==> src/rtl/i2c_pkg.sv <==
// i2c_pkg: shared state encoding and bus constants for the I2C target responder
package i2c_pkg;
  typedef enum logic [2:0] {
    IDLE,
    ADDR,
    ADDR_ACK,
    WR_DATA,
    WR_ACK,
    RD_DATA,
    RD_ACK,
    WAIT_STOP
  } state_t;
  localparam logic I2C_ACK = 1'b0;
  localparam logic I2C_NACK = 1'b1;
  localparam int BYTE_BITS = 8;
  localparam int CNT_W = $clog2(BYTE_BITS);
endpackage

==> src/rtl/i2c_line_sync.sv <==
// i2c_line_sync: synchronizer plus rise/fall detect for one bus line.
// I2C_SLAVE_GLITCH_FILTER_EN adds a 3-sample majority filter after the synchronizer.
module i2c_line_sync #(
  parameter int SYNC_STAGES = 2
) (
  input  logic clk,
  input  logic reset_n,
  input  logic d_in,
  output logic level,
  output logic rise,
  output logic fall
);
  logic [SYNC_STAGES-1:0] sync_q, sync_d;
  logic prev_q, prev_d;
`ifdef I2C_SLAVE_GLITCH_FILTER_EN
  logic [1:0] hist_q, hist_d;
  logic filt_q, filt_d;
  logic s;
  always_comb begin
    s = sync_q[SYNC_STAGES-1];
    hist_d = {hist_q[0], s};
    filt_d = (s & hist_q[0]) | (s & hist_q[1]) | (hist_q[0] & hist_q[1]);
  end
  always_ff @(posedge clk or negedge reset_n) begin
    if (!reset_n) begin
      hist_q <= 2'b11;
      filt_q <= 1'b1;
    end else begin
      hist_q <= hist_d;
      filt_q <= filt_d;
    end
  end
  assign level = filt_q;
`else
  assign level = sync_q[SYNC_STAGES-1];
`endif
  always_comb begin
    sync_d = {sync_q[SYNC_STAGES-2:0], d_in};
    prev_d = level;
  end
  always_ff @(posedge clk or negedge reset_n) begin
    if (!reset_n) begin
      sync_q <= '1;
      prev_q <= 1'b1;
    end else begin
      sync_q <= sync_d;
      prev_q <= prev_d;
    end
  end
  assign rise = level & ~prev_q;
  assign fall = ~level & prev_q;
endmodule

==> src/rtl/i2c_slave_responder.sv <==
// i2c_slave_responder: oversampled I2C target with address match, write receive and read transmit.
// Build option I2C_SLAVE_GLITCH_FILTER_EN enables majority filtering on scl/sda.
module i2c_slave_responder
  import i2c_pkg::*;
#(
  parameter logic [6:0] SLAVE_ADDR = 7'h42,
  parameter int SYNC_STAGES = 2
) (
  input  logic       clk,
  input  logic       reset_n,
  input  logic       scl,
  input  logic       sda_in,
  output logic       sda_oe,
  input  logic [7:0] tx_data,
  output logic       tx_req,
  output logic [7:0] rx_data,
  output logic       rx_valid,
  output logic       addr_hit,
  output logic       rw,
  output logic       busy
);
  logic scl_lvl, scl_rise, scl_fall, sda_lvl, sda_rise, sda_fall;
  logic start, stop;
  state_t state_q, state_d;
  logic [CNT_W-1:0] cnt_q, cnt_d;
  logic [7:0] shift_q, shift_d, rx_data_q, rx_data_d, rx_byte;
  logic rw_q, rw_d, sda_oe_q, sda_oe_d, busy_q, busy_d, ack_pend_q, ack_pend_d;
  logic rx_valid_q, rx_valid_d, addr_hit_q, addr_hit_d, tx_req_q, tx_req_d;

  i2c_line_sync #(.SYNC_STAGES(SYNC_STAGES)) u_scl (
    .clk(clk), .reset_n(reset_n), .d_in(scl), .level(scl_lvl), .rise(scl_rise), .fall(scl_fall)
  );
  i2c_line_sync #(.SYNC_STAGES(SYNC_STAGES)) u_sda (
    .clk(clk), .reset_n(reset_n), .d_in(sda_in), .level(sda_lvl), .rise(sda_rise), .fall(sda_fall)
  );

  // an scl rise coinciding with an sda change is a data bit, not a bus condition
  assign start = sda_fall & scl_lvl & ~scl_rise;
  assign stop  = sda_rise & scl_lvl & ~scl_rise;

  always_comb begin
    state_d = state_q;
    cnt_d = cnt_q;
    shift_d = shift_q;
    rw_d = rw_q;
    sda_oe_d = sda_oe_q;
    rx_data_d = rx_data_q;
    busy_d = busy_q;
    ack_pend_d = ack_pend_q;
    rx_valid_d = 1'b0;
    addr_hit_d = 1'b0;
    tx_req_d = 1'b0;
    rx_byte = {shift_q[6:0], sda_lvl};
    if (start || stop) begin
      state_d = start ? ADDR : IDLE;
      busy_d = start;
      cnt_d = '0;
      sda_oe_d = 1'b0;
      ack_pend_d = 1'b0;
    end else if (scl_rise) begin
      case (state_q)
        ADDR, WR_DATA: if (!ack_pend_q) begin
          shift_d = rx_byte;
          cnt_d = cnt_q + 1'b1;
          if (cnt_q == CNT_W'(BYTE_BITS - 1)) begin
            if (state_q == ADDR) begin
              rw_d = rx_byte[0];
              ack_pend_d = rx_byte[7:1] == SLAVE_ADDR;
              tx_req_d = (rx_byte[7:1] == SLAVE_ADDR) & rx_byte[0];
              state_d = (rx_byte[7:1] == SLAVE_ADDR) ? ADDR : WAIT_STOP;
            end else begin
              rx_data_d = rx_byte;
              rx_valid_d = 1'b1;
              ack_pend_d = 1'b1;
            end
          end
        end
        RD_DATA: cnt_d = cnt_q + 1'b1;
        RD_ACK: begin
          tx_req_d = sda_lvl == I2C_ACK;
          state_d = (sda_lvl == I2C_ACK) ? RD_ACK : WAIT_STOP;
        end
        default: ;
      endcase
    end else if (scl_fall) begin
      case (state_q)
        ADDR, WR_DATA: if (ack_pend_q) begin
          ack_pend_d = 1'b0;
          sda_oe_d = 1'b1;
          addr_hit_d = state_q == ADDR;
          state_d = (state_q == ADDR) ? ADDR_ACK : WR_ACK;
        end
        ADDR_ACK, RD_ACK: begin
          cnt_d = '0;
          if (state_q == RD_ACK || rw_q) begin
            sda_oe_d = ~tx_data[7];
            shift_d = {tx_data[6:0], 1'b0};
            state_d = RD_DATA;
          end else begin
            sda_oe_d = 1'b0;
            state_d = WR_DATA;
          end
        end
        WR_ACK: begin
          sda_oe_d = 1'b0;
          state_d = WR_DATA;
        end
        // cnt wraps to 0 after the 8th rise, so this fall ends the byte
        RD_DATA: if (cnt_q == '0) begin
          sda_oe_d = 1'b0;
          state_d = RD_ACK;
        end else begin
          sda_oe_d = ~shift_q[7];
          shift_d = {shift_q[6:0], 1'b0};
        end
        default: sda_oe_d = 1'b0;
      endcase
    end
  end

  always_ff @(posedge clk or negedge reset_n) begin
    if (!reset_n) begin
      state_q <= IDLE;
      cnt_q <= '0;
      shift_q <= '0;
      rw_q <= 1'b0;
      sda_oe_q <= 1'b0;
      rx_data_q <= '0;
      busy_q <= 1'b0;
      ack_pend_q <= 1'b0;
      rx_valid_q <= 1'b0;
      addr_hit_q <= 1'b0;
      tx_req_q <= 1'b0;
    end else begin
      state_q <= state_d;
      cnt_q <= cnt_d;
      shift_q <= shift_d;
      rw_q <= rw_d;
      sda_oe_q <= sda_oe_d;
      rx_data_q <= rx_data_d;
      busy_q <= busy_d;
      ack_pend_q <= ack_pend_d;
      rx_valid_q <= rx_valid_d;
      addr_hit_q <= addr_hit_d;
      tx_req_q <= tx_req_d;
    end
  end

  assign sda_oe = sda_oe_q;
  assign tx_req = tx_req_q;
  assign rx_data = rx_data_q;
  assign rx_valid = rx_valid_q;
  assign addr_hit = addr_hit_q;
  assign rw = rw_q;
  assign busy = busy_q;
endmodule

==> config.mk <==
export PLATFORM = ihp-sg13g2
export DESIGN_NAME = i2c_slave_responder
export DESIGN_NICKNAME = d
export VERILOG_FILES = /design/src/rtl/i2c_pkg.sv /design/src/rtl/i2c_line_sync.sv /design/src/rtl/i2c_slave_responder.sv
export SDC_FILE = /design/constraint.sdc
export NUM_CORES = 1
export LEC_CHECK = 0
export BUFFER_PORTS_ARGS = -buffer_cell sg13g2_buf_2
export CORE_ASPECT_RATIO = 1.2
export CORE_UTILIZATION = 51
export CTS_BUF_LIST = sg13g2_buf_16
export DETAILED_ROUTE_END_ITERATION = 7
export GPL_TIMING_DRIVEN = 0
export PLACE_DENSITY_LB_ADDON = 0.12
export SLEW_MARGIN = 20
export SYNTH_ARGS = -nofsm -noshare
export SYNTH_HDL_FRONTEND = slang
export SYNTH_HIERARCHICAL = 1
export SYNTH_SLANG_ARGS = --single-unit
export TNS_END_PERCENT = 50
==> constraint.sdc <==
create_clock -name clk -period 1.4 [get_ports clk]
set_clock_uncertainty 0.2 [all_clocks]
set_input_delay 0.07 -clock clk [delete_from_list [all_inputs] [get_ports clk]]
set_output_delay 0.07 -clock clk [all_outputs]
set_load 0.02 [all_outputs]
# == Word level (Yosys, flattened, before mapping) ==
# Cells that the tools add are included.
# word_totals
reg_bits,35
inputBits,12
output_inout_bits,14
word_cells,135
# classes
add_sub_neg,1
eq_ne,21
mux,60
bitwise_logic,19
reduce_logical,19
# op_table
op,n
3-bit 2-to-1 mux,16
8-bit 2-to-1 mux,6
1-bit 2-to-1 mux,32
4-bit != test (second input constant),5
8-bit case mux with 2 select lines,1
3-bit == test (second input constant),4
3-bit case mux with 2 select lines,2
3-bit case mux with 4 select lines,1
6-bit AND reduction,2
1-bit NOT,10
1-bit bitwise AND,9
3-bit != test (second input constant),3
3-bit nonzero test,3
4-bit by 1-bit != test with 1-bit output (second input constant),2
8-bit AND reduction,1
7-bit == test (second input constant),1
7-bit AND reduction,1
3-bit by 2-bit == test with 1-bit output (second input constant),2
2-bit nonzero test,3
6-bit nonzero test,1
2-bit by 1-bit != test with 1-bit output (second input constant),2
4-bit AND reduction,1
2-bit OR reduction,2
3-bit by 1-bit adder with 3-bit output (second input constant),1
other kinds (8),9

# == Logic depth before layout (Yosys ltp) ==
# Gate-level depths: netlist (run 1).
# depth
word_depth,8
depth_mapped,8
depth_no_buf,6

# == By module ==
# Netlist (run 1), hierarchy kept.
# modules_own_cells
module,n_inst,cells_each,area_per_inst_um2,seq_area_each_um2
i2c_slave_responder,1,159,2903.0,1420.7
i2c_line_sync,2,7,183.3,147.0

# == Worst setup path before layout (run 1) ==
# Ideal clock, no wire load.
# synth_timing
path_type,register to register
startpoint,reg u_scl.prev_q
endpoint,reg state_q[0]
setup_time_ps,122
t_arrival_ps,1009
required_ps,1078
path_slack_ps,70
stages_incl_launch_ff,7
n_path_buf,1
synth_period_minus_slack_ps,1330
cell_sequence,dfrbpq_1 nor2b_2 buf_8 nor2b_2 nand2_1 a221oi_1 mux2_1
# synth_via
elab_chain_len,7
elab_cells_between_ends,19
cone_classes,6 x eq/ne; 3 x mux; 6 x bitwise; 4 x reduce/logical
# synth_lines
element,line_no,source
"start, declared",i2c_line_sync.sv:14,"logic prev_q, prev_d;"
"start signal, assigned",i2c_line_sync.sv:47,prev_q <= prev_d;
1-bit NOT *,i2c_line_sync.sv:50,assign rise = level & ~prev_q;
1-bit bitwise AND *,i2c_line_sync.sv:50,
via scl_rise,i2c_slave_responder.sv:22,"logic scl_lvl, scl_rise, scl_fall, sda_lvl, sda_rise, sda_fall;"
1-bit NOT,"i2c_slave_responder.sv:38, i2c_slave_responder.sv:39",
"1-bit bitwise AND, on equally long branches","i2c_slave_responder.sv:38, i2c_slave_responder.sv:39",
1-bit logical OR,i2c_slave_responder.sv:54,if (start || stop) begin
"4-bit != test (no line), or another cell as far along",-,
8-bit AND reduction (no line),-,
"end signal, assigned",i2c_slave_responder.sv:135,state_q <= state_d;
"end, declared",i2c_slave_responder.sv:24,"state_t state_q, state_d;"
# The timed path passes the listed nets; every way through them passes the cells marked *.
# A chain may end at the register's enable or synchronous reset.

# == Final worst setup path (run 1) ==
# layout_timing
startpoint,reg state_q[1]
endpoint,reg state_q[2]
# layout_via
elab_chain_len,7
elab_cells_between_ends,25
cone_classes,12 x eq/ne; 8 x mux; 5 x reduce/logical
# layout_lines
element,line_no,source
3-bit by 1-bit == test with 1-bit output or 3-bit == test (tied branches),-,
3-bit 2-to-1 mux or 1-bit logical OR (tied branches),"i2c_slave_responder.sv:91, i2c_slave_responder.sv:95",
"3-bit 2-to-1 mux, on equally long branches","i2c_slave_responder.sv:87, i2c_slave_responder.sv:95",
3-bit case mux with 4 select lines,i2c_slave_responder.sv:86,case (state_q)
3-bit 2-to-1 mux,i2c_slave_responder.sv:85,end else if (scl_fall) begin
3-bit 2-to-1 mux,i2c_slave_responder.sv:60,end else if (scl_rise) begin
3-bit 2-to-1 mux,i2c_slave_responder.sv:54,
# Parallel ways exist; a longest one is shown, timed or not. The select of a mux whose other input is x is not followed.

==> insert_results.sql, run 1 <==
INSERT INTO impl_metrics (metric_group, metric, value, unit) VALUES
('cells_and_area', 'layout.nets', '269', ''),
('synth', 'ys_warn_count', '5', ''),
('drt', 'drt-metal2-wl', '3343', 'µm'),
('floorplan', 'tapCellCount', '0', ''),
('synth', 'post-synth-top-area-fraction', '0.5244', ''),
('synth', 'flop_and_latch_count_out_of_synthesis', '35', ''),
('place', 'place.detailed.hpwl', '4113', 'µm'),
('power', 'pwr_density_cell', '906.4', 'nW/µm²'),
('timing', 'setup-violations-final', '16', ''),
('synth', 'synth_commonest_cells', 'sg13g2_dfrbpq_1 (35), sg13g2_mux2_1 (28), sg13g2_nand2_1 (15), sg13g2_o21ai_1 (15), sg13g2_inv_1 (10)', ''),
('synth', 'synth.net_count', '185', ''),
('synth', 'syn_inst', '173', ''),
('critical_path', 'cpMostUsedCell', 'sg13g2_nand3b_1', ''),
('critical_path', 'crit_type', 'reg2reg', ''),
('power', 'design_power_total', '0.004115', 'W'),
('drt', 'antenna_left', '0', ''),
('cells_and_area', 'non_filler_cells_final', '260', ''),
('place', 'gp_congestion', '0.4730', ''),
('timing', 'maxSlewViolCount', '0', ''),
('grt', 'antenna_found_initial', '0', ''),
('timing', 'final_hold_viol_count', '0', ''),
('cells_and_area', 'antenna_cells', '0', ''),
('drt', 'number_of_vias_in_the_routed_layout', '1640', ''),
('cells_and_area', 'synthesis_to_layout_area_growth', '38.85', '%'),
('synth', 'syn-cell-area', '3270', 'µm²'),
('synth', 'synthDominantAreaCellType', 'sg13g2_dfrbpq_1', ''),
('cells_and_area', 'layout.cell_area.non_filler', '4540', 'µm²'),
('floorplan', 'initial_utilization', '0.5424', ''),
('timing', 'timing.setup.tns', '-227.2', 'ps'),
('synth', 'yosysUniqueCellTypes', '27', ''),
('critical_path', 'kind_of_capture_point_of_the_worst_setup_path', 'register', ''),
('clock_tree', 'cts.reportedPaths.clkPinSlew', '20', 'ps'),
('critical_path', 'timing.critical_path.fanout_max', '3', ''),
('status', 'violations_in_the_final_reports', 'negative setup slack', ''),
('floorplan', 'core_region_area', '6027', 'µm²'),
('drt', 'dr.first_iter.drc_count', '107', ''),
('place', 'post_dp_cell_area', '3591', 'µm²'),
('floorplan', 'design.portCount', '26', ''),
('place', 'place.port_buffers', '25', ''),
('critical_path', 'cpPeakStageDelay', '200', 'ps'),
('critical_path', 'cpMaxStageDelayCell', 'sg13g2_dfrbpq_2', ''),
('synth', 'netlist_top_cells_area', 'sg13g2_dfrbpq_1 (52%), sg13g2_mux2_1 (16%), sg13g2_o21ai_1 (4.2%), sg13g2_nand2_1 (3.3%), sg13g2_nor2b_2 (2.7%)', ''),
('clock_tree', 'insertion_delay', '160', 'ps'),
('timing', 'timing.slew.headroom', '0.8996', ''),
('drt', 'first_pass_detailed_route_iteration_total', '4', ''),
('drt', 'topRoutingLayerUsed', 'Metal5', ''),
('power', 'vdd_ir_drop_max', '7.171', 'mV'),
('floorplan', 'die_width', '108.1', 'µm'),
('grt', 'pin_count_of_the_biggest_net_entering_global_routing', '9', ''),
('grt', 'grt.total_usage', '0.06744', ''),
('timing', 'grt_setup_unrepaired', 'true', ''),
('critical_path', 'cp_data_required_time', '1240', 'ps'),
('synth', 'register_area_share_after_synthesis', '0.5244', ''),
('critical_path', 'worstPathCellList', 'buf_16 > nand3b_1 > buf_1 > or2_1 > nand3b_1 > a221oi_1 > buf_2 > mux2_1', ''),
('drt', 'route.detailed.wl_per_inst', '25.28', 'µm'),
('floorplan', 'height_of_the_die', '122.7', 'µm'),
('grt', 'grt-ovfl-total', '0', ''),
('clock_tree', 'root_buffer_cell', 'sg13g2_buf_16', ''),
('critical_path', 'worst_setup_start_kind', 'register', ''),
('floorplan', 'placementRows', '22', ''),
('drt', 'metal4_length', '642', 'µm'),
('drt', 'drc_errors', '0', ''),
('grt', 'grt_pass1_vias', '1632', ''),
('timing', 'post-route-period-util', '1.022', ''),
('critical_path', 'timing.critical_path.arrival', '1270', 'ps'),
('synth', 'syn_avg_cell_area', '18.90', 'µm²'),
('clock_tree', 'ctsHtreeMaxLevel', '3', ''),
('timing', 'layout_setup_ws', '-30.83', 'ps'),
('drt', 'route.final.wire_length', '6574', 'µm'),
('synth', 'synthMostInstantiatedCell', 'sg13g2_dfrbpq_1', ''),
('status', 'status', 'finished, violations left', '');
## cell families after synthesis
logic type,synth area share
AND/OR/NAND/NOR,0.1743
flip-flops,0.5244
AO/OA/AOI/OAI,0.09099
multiplexers,0.1554
buffers and inverters,0.05050
XOR/XNOR,0.004440
## per-stage QoR
step / hold WS, ps / utilization / worst slack (ps)
2_1_floorplan: -79.16 / - / 69.55
3_3_place_gp: -22.62 / 0.5801 / -75.41
3_5_place_dp: -18.82 / 0.5957 / -461.3
4_1_cts: 0.2115 / 0.7432 / -1.896
5_1_grt: 5.735 / 0.7532 / -120.3
6_report: 4.988 / 0.7532 / -30.83
## critical path: cells and delay by family (launching register included)
| family | cells | cell delay [ps] |
|---|---|---|
| mux | 1 | 170 |
| flops | 1 | 200 |
| simple gates | 3 | 280 |
| compound gates | 1 | 150 |
| buf+inv | 3 | 300 |
## what timing repair did
action                                  4_1_cts  5_1_grt
hold buffers                                 11        0
pin swaps                                     6       12
endpoints found under the hold margin        11        0
resized for setup                            27        5
endpoints found under the setup margin       25       24
setup buffers                                18        9
## layout make-up
cell class / count / area [µm²]
clock inverters: 5 / 27.22
multi-input cells: 119 / 1430
clock buffers: 9 / 408.2
fillers: 240 / 1488
plain buffers: 5 / 48.99
repair buffers: 75 / 829.2
flip-flops and latches: 35 / 1724
inverters: 12 / 72.58
## per-layer routing
metal | global-route usage | vias to the layer above
Metal1 | - | 803
Metal3 | 0.09264 | 99
Metal5 | 0 | -
Metal2 | 0.1841 | 736
Metal4 | 0.006447 | 2
## worst paths after layout
check,slack [ps],endpoint,from,cells past startpoint
max in group asynchronous,390,shift_q[7],reset_n,4
min in group asynchronous,30,sda_oe,reset_n,2
max reg2reg,-30,state_q[2],state_q[1],8
min reg2reg,30,u_scl/prev_q,u_scl/sync_q[1],0
max,-30,state_q[2],state_q[1],8
min,5,shift_q[3],tx_data[2],3
## placed cells by master (no fill, tap or decap), types with 4 or more instances in the layout
master                Yosys  layout
sg13g2_a21o_1             4       4
sg13g2_buf_16             0      10
sg13g2_nor2_1             7       7
sg13g2_nor3_1             8       7
sg13g2_and2_1             4       4
sg13g2_buf_8              2       5
sg13g2_nand2_1           15      12
sg13g2_mux2_1            28      28
sg13g2_buf_2              3      31
sg13g2_nor2b_2            7       7
sg13g2_dfrbpq_2           0       5
sg13g2_dfrbpq_1          35      30
sg13g2_dlygate4sd3_1      0      11
sg13g2_a21oi_1            5       5
sg13g2_o21ai_1           15      15
sg13g2_buf_1              1      29
sg13g2_inv_1             10      15
sg13g2_nor4_1             6       4
## report_power, final
part | switching, W | internal, W
clock network | 0.000347 | 0.000942
registers | 0.000151 | 0.00164
logic | 0.000448 | 0.000584
## state kept, by name, summed over array words and instances, names as in the netlist
| name | flops |
|---|---|
| busy | 1 |
| sda_oe | 1 |
| u_sda/prev_q | 1 |
| cnt_q | 3 |
| rw | 1 |
| addr_hit | 1 |
| state_q | 3 |
| rx_valid | 1 |
| tx_req | 1 |
| shift_q | 8 |
| rx_data | 8 |
| ack_pend_q | 1 |
| u_sda/sync_q | 2 |
| u_scl/prev_q | 1 |
| u_scl/sync_q | 2 |
Note: power is estimated with default switching activity, not from simulation.
==> run 2: changes to the inputs <==
CAP_MARGIN = 40   (was unset)
CORE_UTILIZATION = 52   (was 51)
SYNTH_HIERARCHICAL = unset   (was 1)
==> insert_results.sql, run 2 <==
INSERT INTO impl_metrics (metric_group, metric, value, unit) VALUES
('status', 'status', 'completed', ''),
('synth', 'ys_warn_count', '1', ''),
('critical_path', 'worst_setup_start_kind', 'register', ''),
('cells_and_area', 'synthesis_to_layout_area_growth', '32.61', '%'),
('clock_tree', 'number_of_clock_buffers_inserted_by_tritoncts', '9', ''),
('worst_hold_path', 'holdCritStartpoint', 'tx_data[0]', ''),
('critical_path', 'cp_data_required_time', '1230', 'ps'),
('cells_and_area', 'layout.nets', '259', ''),
('floorplan', 'core_region_area', '6067', 'µm²'),
('timing', 'final_hold_viol_count', '0', ''),
('power', 'cellLeakagePower', '144.8', 'nW'),
('floorplan', 'height_of_the_die', '123.1', 'µm'),
('grt', 'pin_count_of_the_biggest_net_entering_global_routing', '9', ''),
('run', 'cap_viol_max_count', '0', ''),
('clock_tree', 'cts.reportedPaths.clkPinSlew', '20', 'ps'),
('drt', 'drc_errors', '0', ''),
('synth', 'syn_inst', '177', ''),
('synth', 'synthDominantAreaCellType', 'sg13g2_dfrbpq_1', ''),
('timing', 'setup-violations-final', '0', ''),
('power', 'design_power_total', '0.004132', 'W'),
('synth', 'synth.net_count', '189', ''),
('cells_and_area', 'mostFrequentLayoutCell', 'sg13g2_dfrbpq_1', ''),
('drt', 'route.detailed.wl_per_inst', '25.70', 'µm'),
('drt', 'first_pass_detailed_route_iteration_total', '4', ''),
('clock_tree', 'cts_buffer_depth', '2', ''),
('synth', 'syn_avg_cell_area', '18.98', 'µm²'),
('timing', 'maxClockFrequency', '750.9', 'MHz'),
('cells_and_area', 'antenna_cells', '0', ''),
('synth', 'synth_flop_cell', 'sg13g2_dfrbpq_1', ''),
('synth', 'synthMostInstantiatedCell', 'sg13g2_dfrbpq_1', ''),
('timing', 'post-route-period-util', '0.9512', ''),
('critical_path', 'timing.critical_path.fanout_max', '7', ''),
('cells_and_area', 'fin_util', '0.7345', ''),
('critical_path', 'timing.critical_path.arrival', '1160', 'ps'),
('drt', 'antenna_left', '0', ''),
('critical_path', 'reg2reg_launch_point', 'state_q[2]', ''),
('grt', 'antenna_found_initial', '0', ''),
('clock_tree', 'clock-sinks', '35', ''),
('critical_path', 'regToRegSetupSlack', '70', 'ps'),
('floorplan', 'initial_utilization', '0.5538', ''),
('clock_tree', 'ctsHtreeMaxLevel', '3', ''),
('synth', 'netlist_top_cells_area', 'sg13g2_dfrbpq_1 (51%), sg13g2_mux2_1 (15%), sg13g2_o21ai_1 (4.6%), sg13g2_buf_8 (3.5%), sg13g2_nor3_1 (2.4%)', ''),
('timing', 'maxSlewViolCount', '0', ''),
('clock_tree', 'insertion_delay', '160', 'ps'),
('power', 'vdd_ir_drop_max', '5.668', 'mV'),
('floorplan', 'design.die.area', '13340', 'µm²'),
('critical_path', 'worstPathCellList', 'buf_1 > mux2_1 > nor3_1 > a21oi_1 > nor3_1 > o21ai_1', ''),
('place', 'place.port_buffers', '25', ''),
('power', 'pwr_density_cell', '927.3', 'nW/µm²'),
('cells_and_area', 'proportion_of_layout_cells_with_a_drive_suffix_above_1', '0.2640', ''),
('floorplan', 'die_width', '108.4', 'µm'),
('synth', 'post-synth-top-area-fraction', '0.5103', ''),
('synth', 'synth_commonest_cells', 'sg13g2_dfrbpq_1 (35), sg13g2_mux2_1 (28), sg13g2_o21ai_1 (17)', ''),
('drt', 'route.final.wire_length', '6425', 'µm'),
('timing', 'timing.slew.headroom', '0.8928', ''),
('worst_hold_path', 'timing.hold.worst.class', 'in2reg', ''),
('critical_path', 'cpMaxStageDelayCell', 'sg13g2_dfrbpq_2', ''),
('floorplan', 'placementRows', '22', ''),
('drt', 'dr.first_iter.drc_count', '58', ''),
('critical_path', 'crit_type', 'reg2reg', ''),
('grt', 'grt.total_usage', '0.06857', ''),
('place', 'place.detailed.hpwl', '4400', 'µm'),
('grt', 'grt-ovfl-total', '0', ''),
('timing', 'drv_fanout', '0', ''),
('cells_and_area', 'non_filler_cells_final', '250', ''),
('critical_path', 'cpPeakStageDelay', '210', 'ps'),
('timing', 'worstMarginPinSlew', '268.9', 'ps'),
('synth', 'register_area_share_after_synthesis', '0.5103', ''),
('drt', 'routed_via_density', '6.516', ''),
('place', 'post-place-cells', '213', ''),
('synth', 'syn-cell-area', '3360', 'µm²'),
('place', 'gp_congestion', '0.5026', ''),
('synth', 'yosysUniqueCellTypes', '28', ''),
('synth', 'flop_and_latch_count_out_of_synthesis', '35', ''),
('critical_path', 'kind_of_capture_point_of_the_worst_setup_path', 'register', ''),
('clock_tree', 'cts_tree', 'done', ''),
('floorplan', 'tapCellCount', '0', ''),
('cells_and_area', 'layout.cells.most_common_list', 'sg13g2_dfrbpq_1 (31), sg13g2_mux2_1 (28), sg13g2_buf_2 (27)', ''),
('critical_path', 'cp-startpoint', 'state_q[2]', ''),
('timing', 'fin_crit', '1332', 'ps'),
('clock_tree', 'root_buffer_cell', 'sg13g2_buf_16', ''),
('critical_path', 'cpMostUsedCell', 'sg13g2_nor3_1', ''),
('grt', 'grt_pass1_vias', '1611', ''),
('grt', 'grt_first_pass_wirelength', '9993', 'µm'),
('drt', 'number_of_vias_in_the_routed_layout', '1629', ''),
('floorplan', 'design.portCount', '26', '');
-- run 2: cells by family (layout without fill, tap and decap cells) --
family,Yosys count,after routing,synth area share
AOI/OAI and AO/OA,31,31,0.08742
xor gates and xnor gates,1,1,0.004320
buffers and inverters,19,92,0.06588
DFF,35,35,0.5103
muxes,28,28,0.1512
and+or+nand+nor,63,63,0.1809
-- run 2: worst paths after layout --
path,end,depth (start not counted)
hold / removal,shift_q[1],3
setup / recovery,cnt_q[2],6
min in group asynchronous,sda_oe,2
max in group asynchronous,rx_data[1],5
setup reg to reg,cnt_q[2],6
hold reg to reg,u_scl.prev_q,0
-- run 2: routing by layer --
layer,routed length [µm],global-route usage,up-vias,share of wire
Metal1,-,-,799,-
Metal2,3283,0.1766,742,0.51
Metal3,2606,0.1002,84,0.41
Metal4,533,0.008903,4,0.083
Metal5,2,0,-,0.00031
-- run 2: stage by stage --
stage	setup TNS [ps]	hold slack, ps	instance area [µm²]	setup WS (ps)
2_1_floorplan	0	-79.16	3360	181.5
5_1_grt	-30.80	12.94	4456	-6.676
4_1_cts	0	1.537	4335	1.320
3_5_place_dp	-3485	-20.27	3667	-376.6
6_report	0	13.71	4456	68.35
3_3_place_gp	0	-22.45	3587	29.95
-- run 2: what timing repair did --
action                                 in CTS  in global routing
setup buffers                               5                 10
hold buffers                               10                  0
setup endpoints to repair                  20                 20
pin swaps                                   1                  3
gates resized for setup                    13                 13
endpoints found under the hold margin      10                  0
-- run 2: critical path, delay by kind of cell (launching register included) --
| kind | cells | cell delay (ps) |
|---|---|---|
| mux | 1 | 170 |
| simple gates | 2 | 290 |
| flops | 1 | 210 |
| compound gates | 2 | 230 |
| buf+inv | 1 | 90 |
-- run 2: cell type report --
cell class	instances	area, µm²
Sequential cell	35	1722
Fill cell	247	1611
Multi-Input combinational cell	123	1442
Timing Repair Buffer	61	676.8
Clock buffer	9	408.2
Buffer	6	114.3
Inverter	11	65.32
Clock inverter	5	27.22
-- run 2: power by group --
group | internal (W) | switching [W]
Combinational | 0.000639 | 0.000472
Sequential | 0.00161 | 0.000113
Clock | 0.000942 | 0.000356
Total | 0.00319 | 0.000941
==> run 3: changes to the inputs <==
ABC_AREA = 1   (was unset)
CORE_UTILIZATION = 51   (was 52)
==> insert_results.sql, run 3 <==
INSERT INTO impl_metrics (metric_group, metric, value, unit) VALUES
('status', 'status', 'completed', ''),
('timing', 'timing.slew.headroom', '0.9039', ''),
('synth', 'syn_avg_cell_area', '14.58', 'µm²'),
('timing', 'post-route-period-util', '0.9726', ''),
('grt', 'antenna_found_initial', '0', ''),
('synth', 'synthDominantAreaCellType', 'sg13g2_dfrbpq_1', ''),
('floorplan', 'height_of_the_die', '122.1', 'µm'),
('cells_and_area', 'synthesis_to_layout_area_growth', '34.63', '%'),
('place', 'place.port_buffers', '25', ''),
('cells_and_area', 'layout.cells.most_common_list', 'sg13g2_nand2_1 (63), sg13g2_o21ai_1 (34), sg13g2_dfrbpq_1 (32)', ''),
('synth', 'synth.net_count', '233', ''),
('critical_path', 'regToRegSetupSlack', '40', 'ps'),
('power', 'cellLeakagePower', '135.0', 'nW'),
('floorplan', 'initial_utilization', '0.5382', ''),
('place', 'gp_congestion', '0.4832', ''),
('synth', 'yosysUniqueCellTypes', '23', ''),
('drt', 'number_of_vias_in_the_routed_layout', '1768', ''),
('drt', 'route.final.wire_length', '6713', 'µm'),
('timing', 'drv_fanout', '0', ''),
('clock_tree', 'clock-sinks', '35', ''),
('critical_path', 'timing.critical_path.fanout_max', '8', ''),
('cells_and_area', 'layout.nets', '308', ''),
('critical_path', 'worst_setup_start_kind', 'register', ''),
('place', 'post_dp_cell_area', '3529', 'µm²'),
('clock_tree', 'ctsHtreeMaxLevel', '3', ''),
('cells_and_area', 'antenna_cells', '0', ''),
('synth', 'post-synth-top-area-fraction', '0.5321', ''),
('grt', 'pin_count_of_the_biggest_net_entering_global_routing', '9', ''),
('floorplan', 'placementRows', '22', ''),
('synth', 'synthMostInstantiatedCell', 'sg13g2_nand2_1', ''),
('timing', 'fin_crit', '1362', 'ps'),
('timing', 'setup-violations-final', '0', ''),
('critical_path', 'timing.critical_path.arrival', '1200', 'ps'),
('grt', 'grt_first_pass_wirelength', '10300', 'µm'),
('synth', 'synth_flop_cell', 'sg13g2_dfrbpq_1', ''),
('synth', 'flop_and_latch_count_out_of_synthesis', '35', ''),
('critical_path', 'reg2reg_launch_point', 'state_q[0]', ''),
('clock_tree', 'root_buffer_cell', 'sg13g2_buf_16', ''),
('floorplan', 'design.portCount', '26', ''),
('synth', 'syn_inst', '221', ''),
('critical_path', 'cp_data_required_time', '1240', 'ps'),
('drt', 'drc_errors', '0', ''),
('cells_and_area', 'layout.cell_area.non_filler', '4338', 'µm²'),
('clock_tree', 'number_of_clock_buffers_inserted_by_tritoncts', '9', ''),
('drt', 'first_pass_detailed_route_iteration_total', '4', ''),
('grt', 'grt.total_usage', '0.07489', ''),
('cells_and_area', 'non_filler_cells_final', '299', ''),
('power', 'vdd_ir_drop_max', '13.25', 'mV'),
('worst_hold_path', 'min_delay_path_depth', '4', ''),
('cells_and_area', 'fillerInstances', '285', ''),
('clock_tree', 'cts.reportedPaths.clkPinSlew', '20', 'ps'),
('power', 'pwr_density_cell', '894.8', 'nW/µm²'),
('power', 'design_power_total', '0.003882', 'W'),
('timing', 'maxSlewViolCount', '0', ''),
('place', 'post-place-cells', '257', ''),
('synth', 'syn-cell-area', '3222', 'µm²'),
('timing', 'final_hold_viol_count', '0', ''),
('clock_tree', 'cts_buffer_depth', '2', ''),
('cells_and_area', 'mostFrequentLayoutCell', 'sg13g2_nand2_1', ''),
('drt', 'antenna_left', '0', ''),
('worst_hold_path', 'holdCritStartpoint', 'tx_data[7]', ''),
('cells_and_area', 'proportion_of_layout_cells_with_a_drive_suffix_above_1', '0.2274', ''),
('floorplan', 'die_width', '107.6', 'µm'),
('worst_hold_path', 'hold_end', 'sda_oe', ''),
('run', 'cap_viol_max_count', '0', ''),
('synth', 'synth_commonest_cells', 'sg13g2_nand2_1 (66), sg13g2_dfrbpq_1 (35), sg13g2_o21ai_1 (34)', ''),
('floorplan', 'design.die.area', '13130', 'µm²'),
('synth', 'netlist_top_cells_area', 'sg13g2_dfrbpq_1 (53%), sg13g2_nand2_1 (15%), sg13g2_o21ai_1 (9.6%), sg13g2_nor2_1 (4.1%), sg13g2_nand3_1 (3.9%)', ''),
('critical_path', 'crit_type', 'reg2reg', ''),
('drt', 'route.detailed.wl_per_inst', '22.45', 'µm'),
('cells_and_area', 'ff_latch_area', '1720', 'µm²'),
('critical_path', 'reg2reg_depth', '9', ''),
('place', 'place.detailed.hpwl', '4560', 'µm'),
('drt', 'routed_via_density', '5.913', ''),
('critical_path', 'ff_to_ff_end', 'state_q[2]', ''),
('grt', 'grt_pass1_vias', '1601', ''),
('drt', 'dr.first_iter.drc_count', '103', ''),
('timing', 'hold_ws', '16.72', 'ps'),
('floorplan', 'tapCellCount', '0', ''),
('critical_path', 'kind_of_capture_point_of_the_worst_setup_path', 'register', ''),
('synth', 'ys_warn_count', '1', ''),
('synth', 'register_area_share_after_synthesis', '0.5321', ''),
('timing', 'maxClockFrequency', '734.4', 'MHz'),
('timing', 'grt_setup_unrepaired', 'true', ''),
('worst_hold_path', 'timing.hold.worst.class', 'in2reg', ''),
('clock_tree', 'insertion_delay', '160', 'ps'),
('clock_tree', 'cts_tree', 'done', ''),
('grt', 'grt-ovfl-total', '0', ''),
('floorplan', 'core_region_area', '5988', 'µm²'),
('cells_and_area', 'multiInputGateArea', '1341', 'µm²'),
('timing', 'worstMarginPinSlew', '240.9', 'ps');
## run 3: final cells by class
cell class              instances  area share
multi-input cells             156      0.3091
inverters                      25     0.03430
repair buffers                 64      0.1460
clock buffers                   9     0.09410
plain buffers                   5     0.01380
clock inverters                 5    0.006274
flip-flops and latches         35      0.3965
## run 3: repair_timing
action,in CTS,in global routing
setup buffers,5,12
hold buffers,11,0
resized for setup,7,13
hold endpoints to repair,11,0
endpoints found under the setup margin,22,19
pin swaps,4,9
## run 3: worst max-delay path, cell delays in order, from the launching register on
cell and delay [ps]:
sg13g2_dfrbpq_2 250, sg13g2_inv_4 60, sg13g2_nor2_1 150, sg13g2_nand2_1 110, sg13g2_nand3_1 50, sg13g2_nand2_1 70
sg13g2_nor2_2 130, sg13g2_nand2_2 90, sg13g2_nand2_1 40, sg13g2_nand2_1 60
## run 3: kinds of logic after synthesis
logic type,share of synthesized area
AO/OA/AOI/OAI,0.1126
AND/OR/NAND/NOR,0.2905
flip-flops,0.5321
buffers and inverters,0.06475
## run 3: worst max-delay path by stage
stage / slack (ps) / to / depth (start not counted) / startpoint
after floorplan: 210 / shift_q[1] / 7 / state_q[0]
after global placement: -30 / state_q[2] / 9 / state_q[0]
after detailed placement: -170 / shift_q[5] / 8 / state_q[0]
after CTS: 8 / shift_q[5] / 9 / state_q[2]
after global routing: -40 / shift_q[5] / 9 / state_q[2]
final: 40 / state_q[2] / 9 / state_q[0]
## run 3: where the power goes
group          internal (W)  total [W]  switching [W]
combinational      0.000334   0.000853       0.000519
clock              0.000942    0.00130       0.000355
sequential          0.00162    0.00173       0.000111
## run 3: routing by layer
layer | track usage | vias up | wire length [µm]
Metal5 | 0 | - | 0
Metal1 | - | 896 | -
Metal4 | 0.004089 | 0 | 404
Metal3 | 0.1011 | 71 | 2626
Metal2 | 0.2078 | 801 | 3683
## run 3: through the flow
stage               TNS, ps    util  setup WS, ps
floorplan                 0       -         205.5
global placement     -42.35  0.5761        -28.07
detailed placement    -1478  0.5894        -172.9
CTS                       0  0.7024         7.900
global route         -101.5  0.7245        -42.41
finish                    0  0.7245         38.31
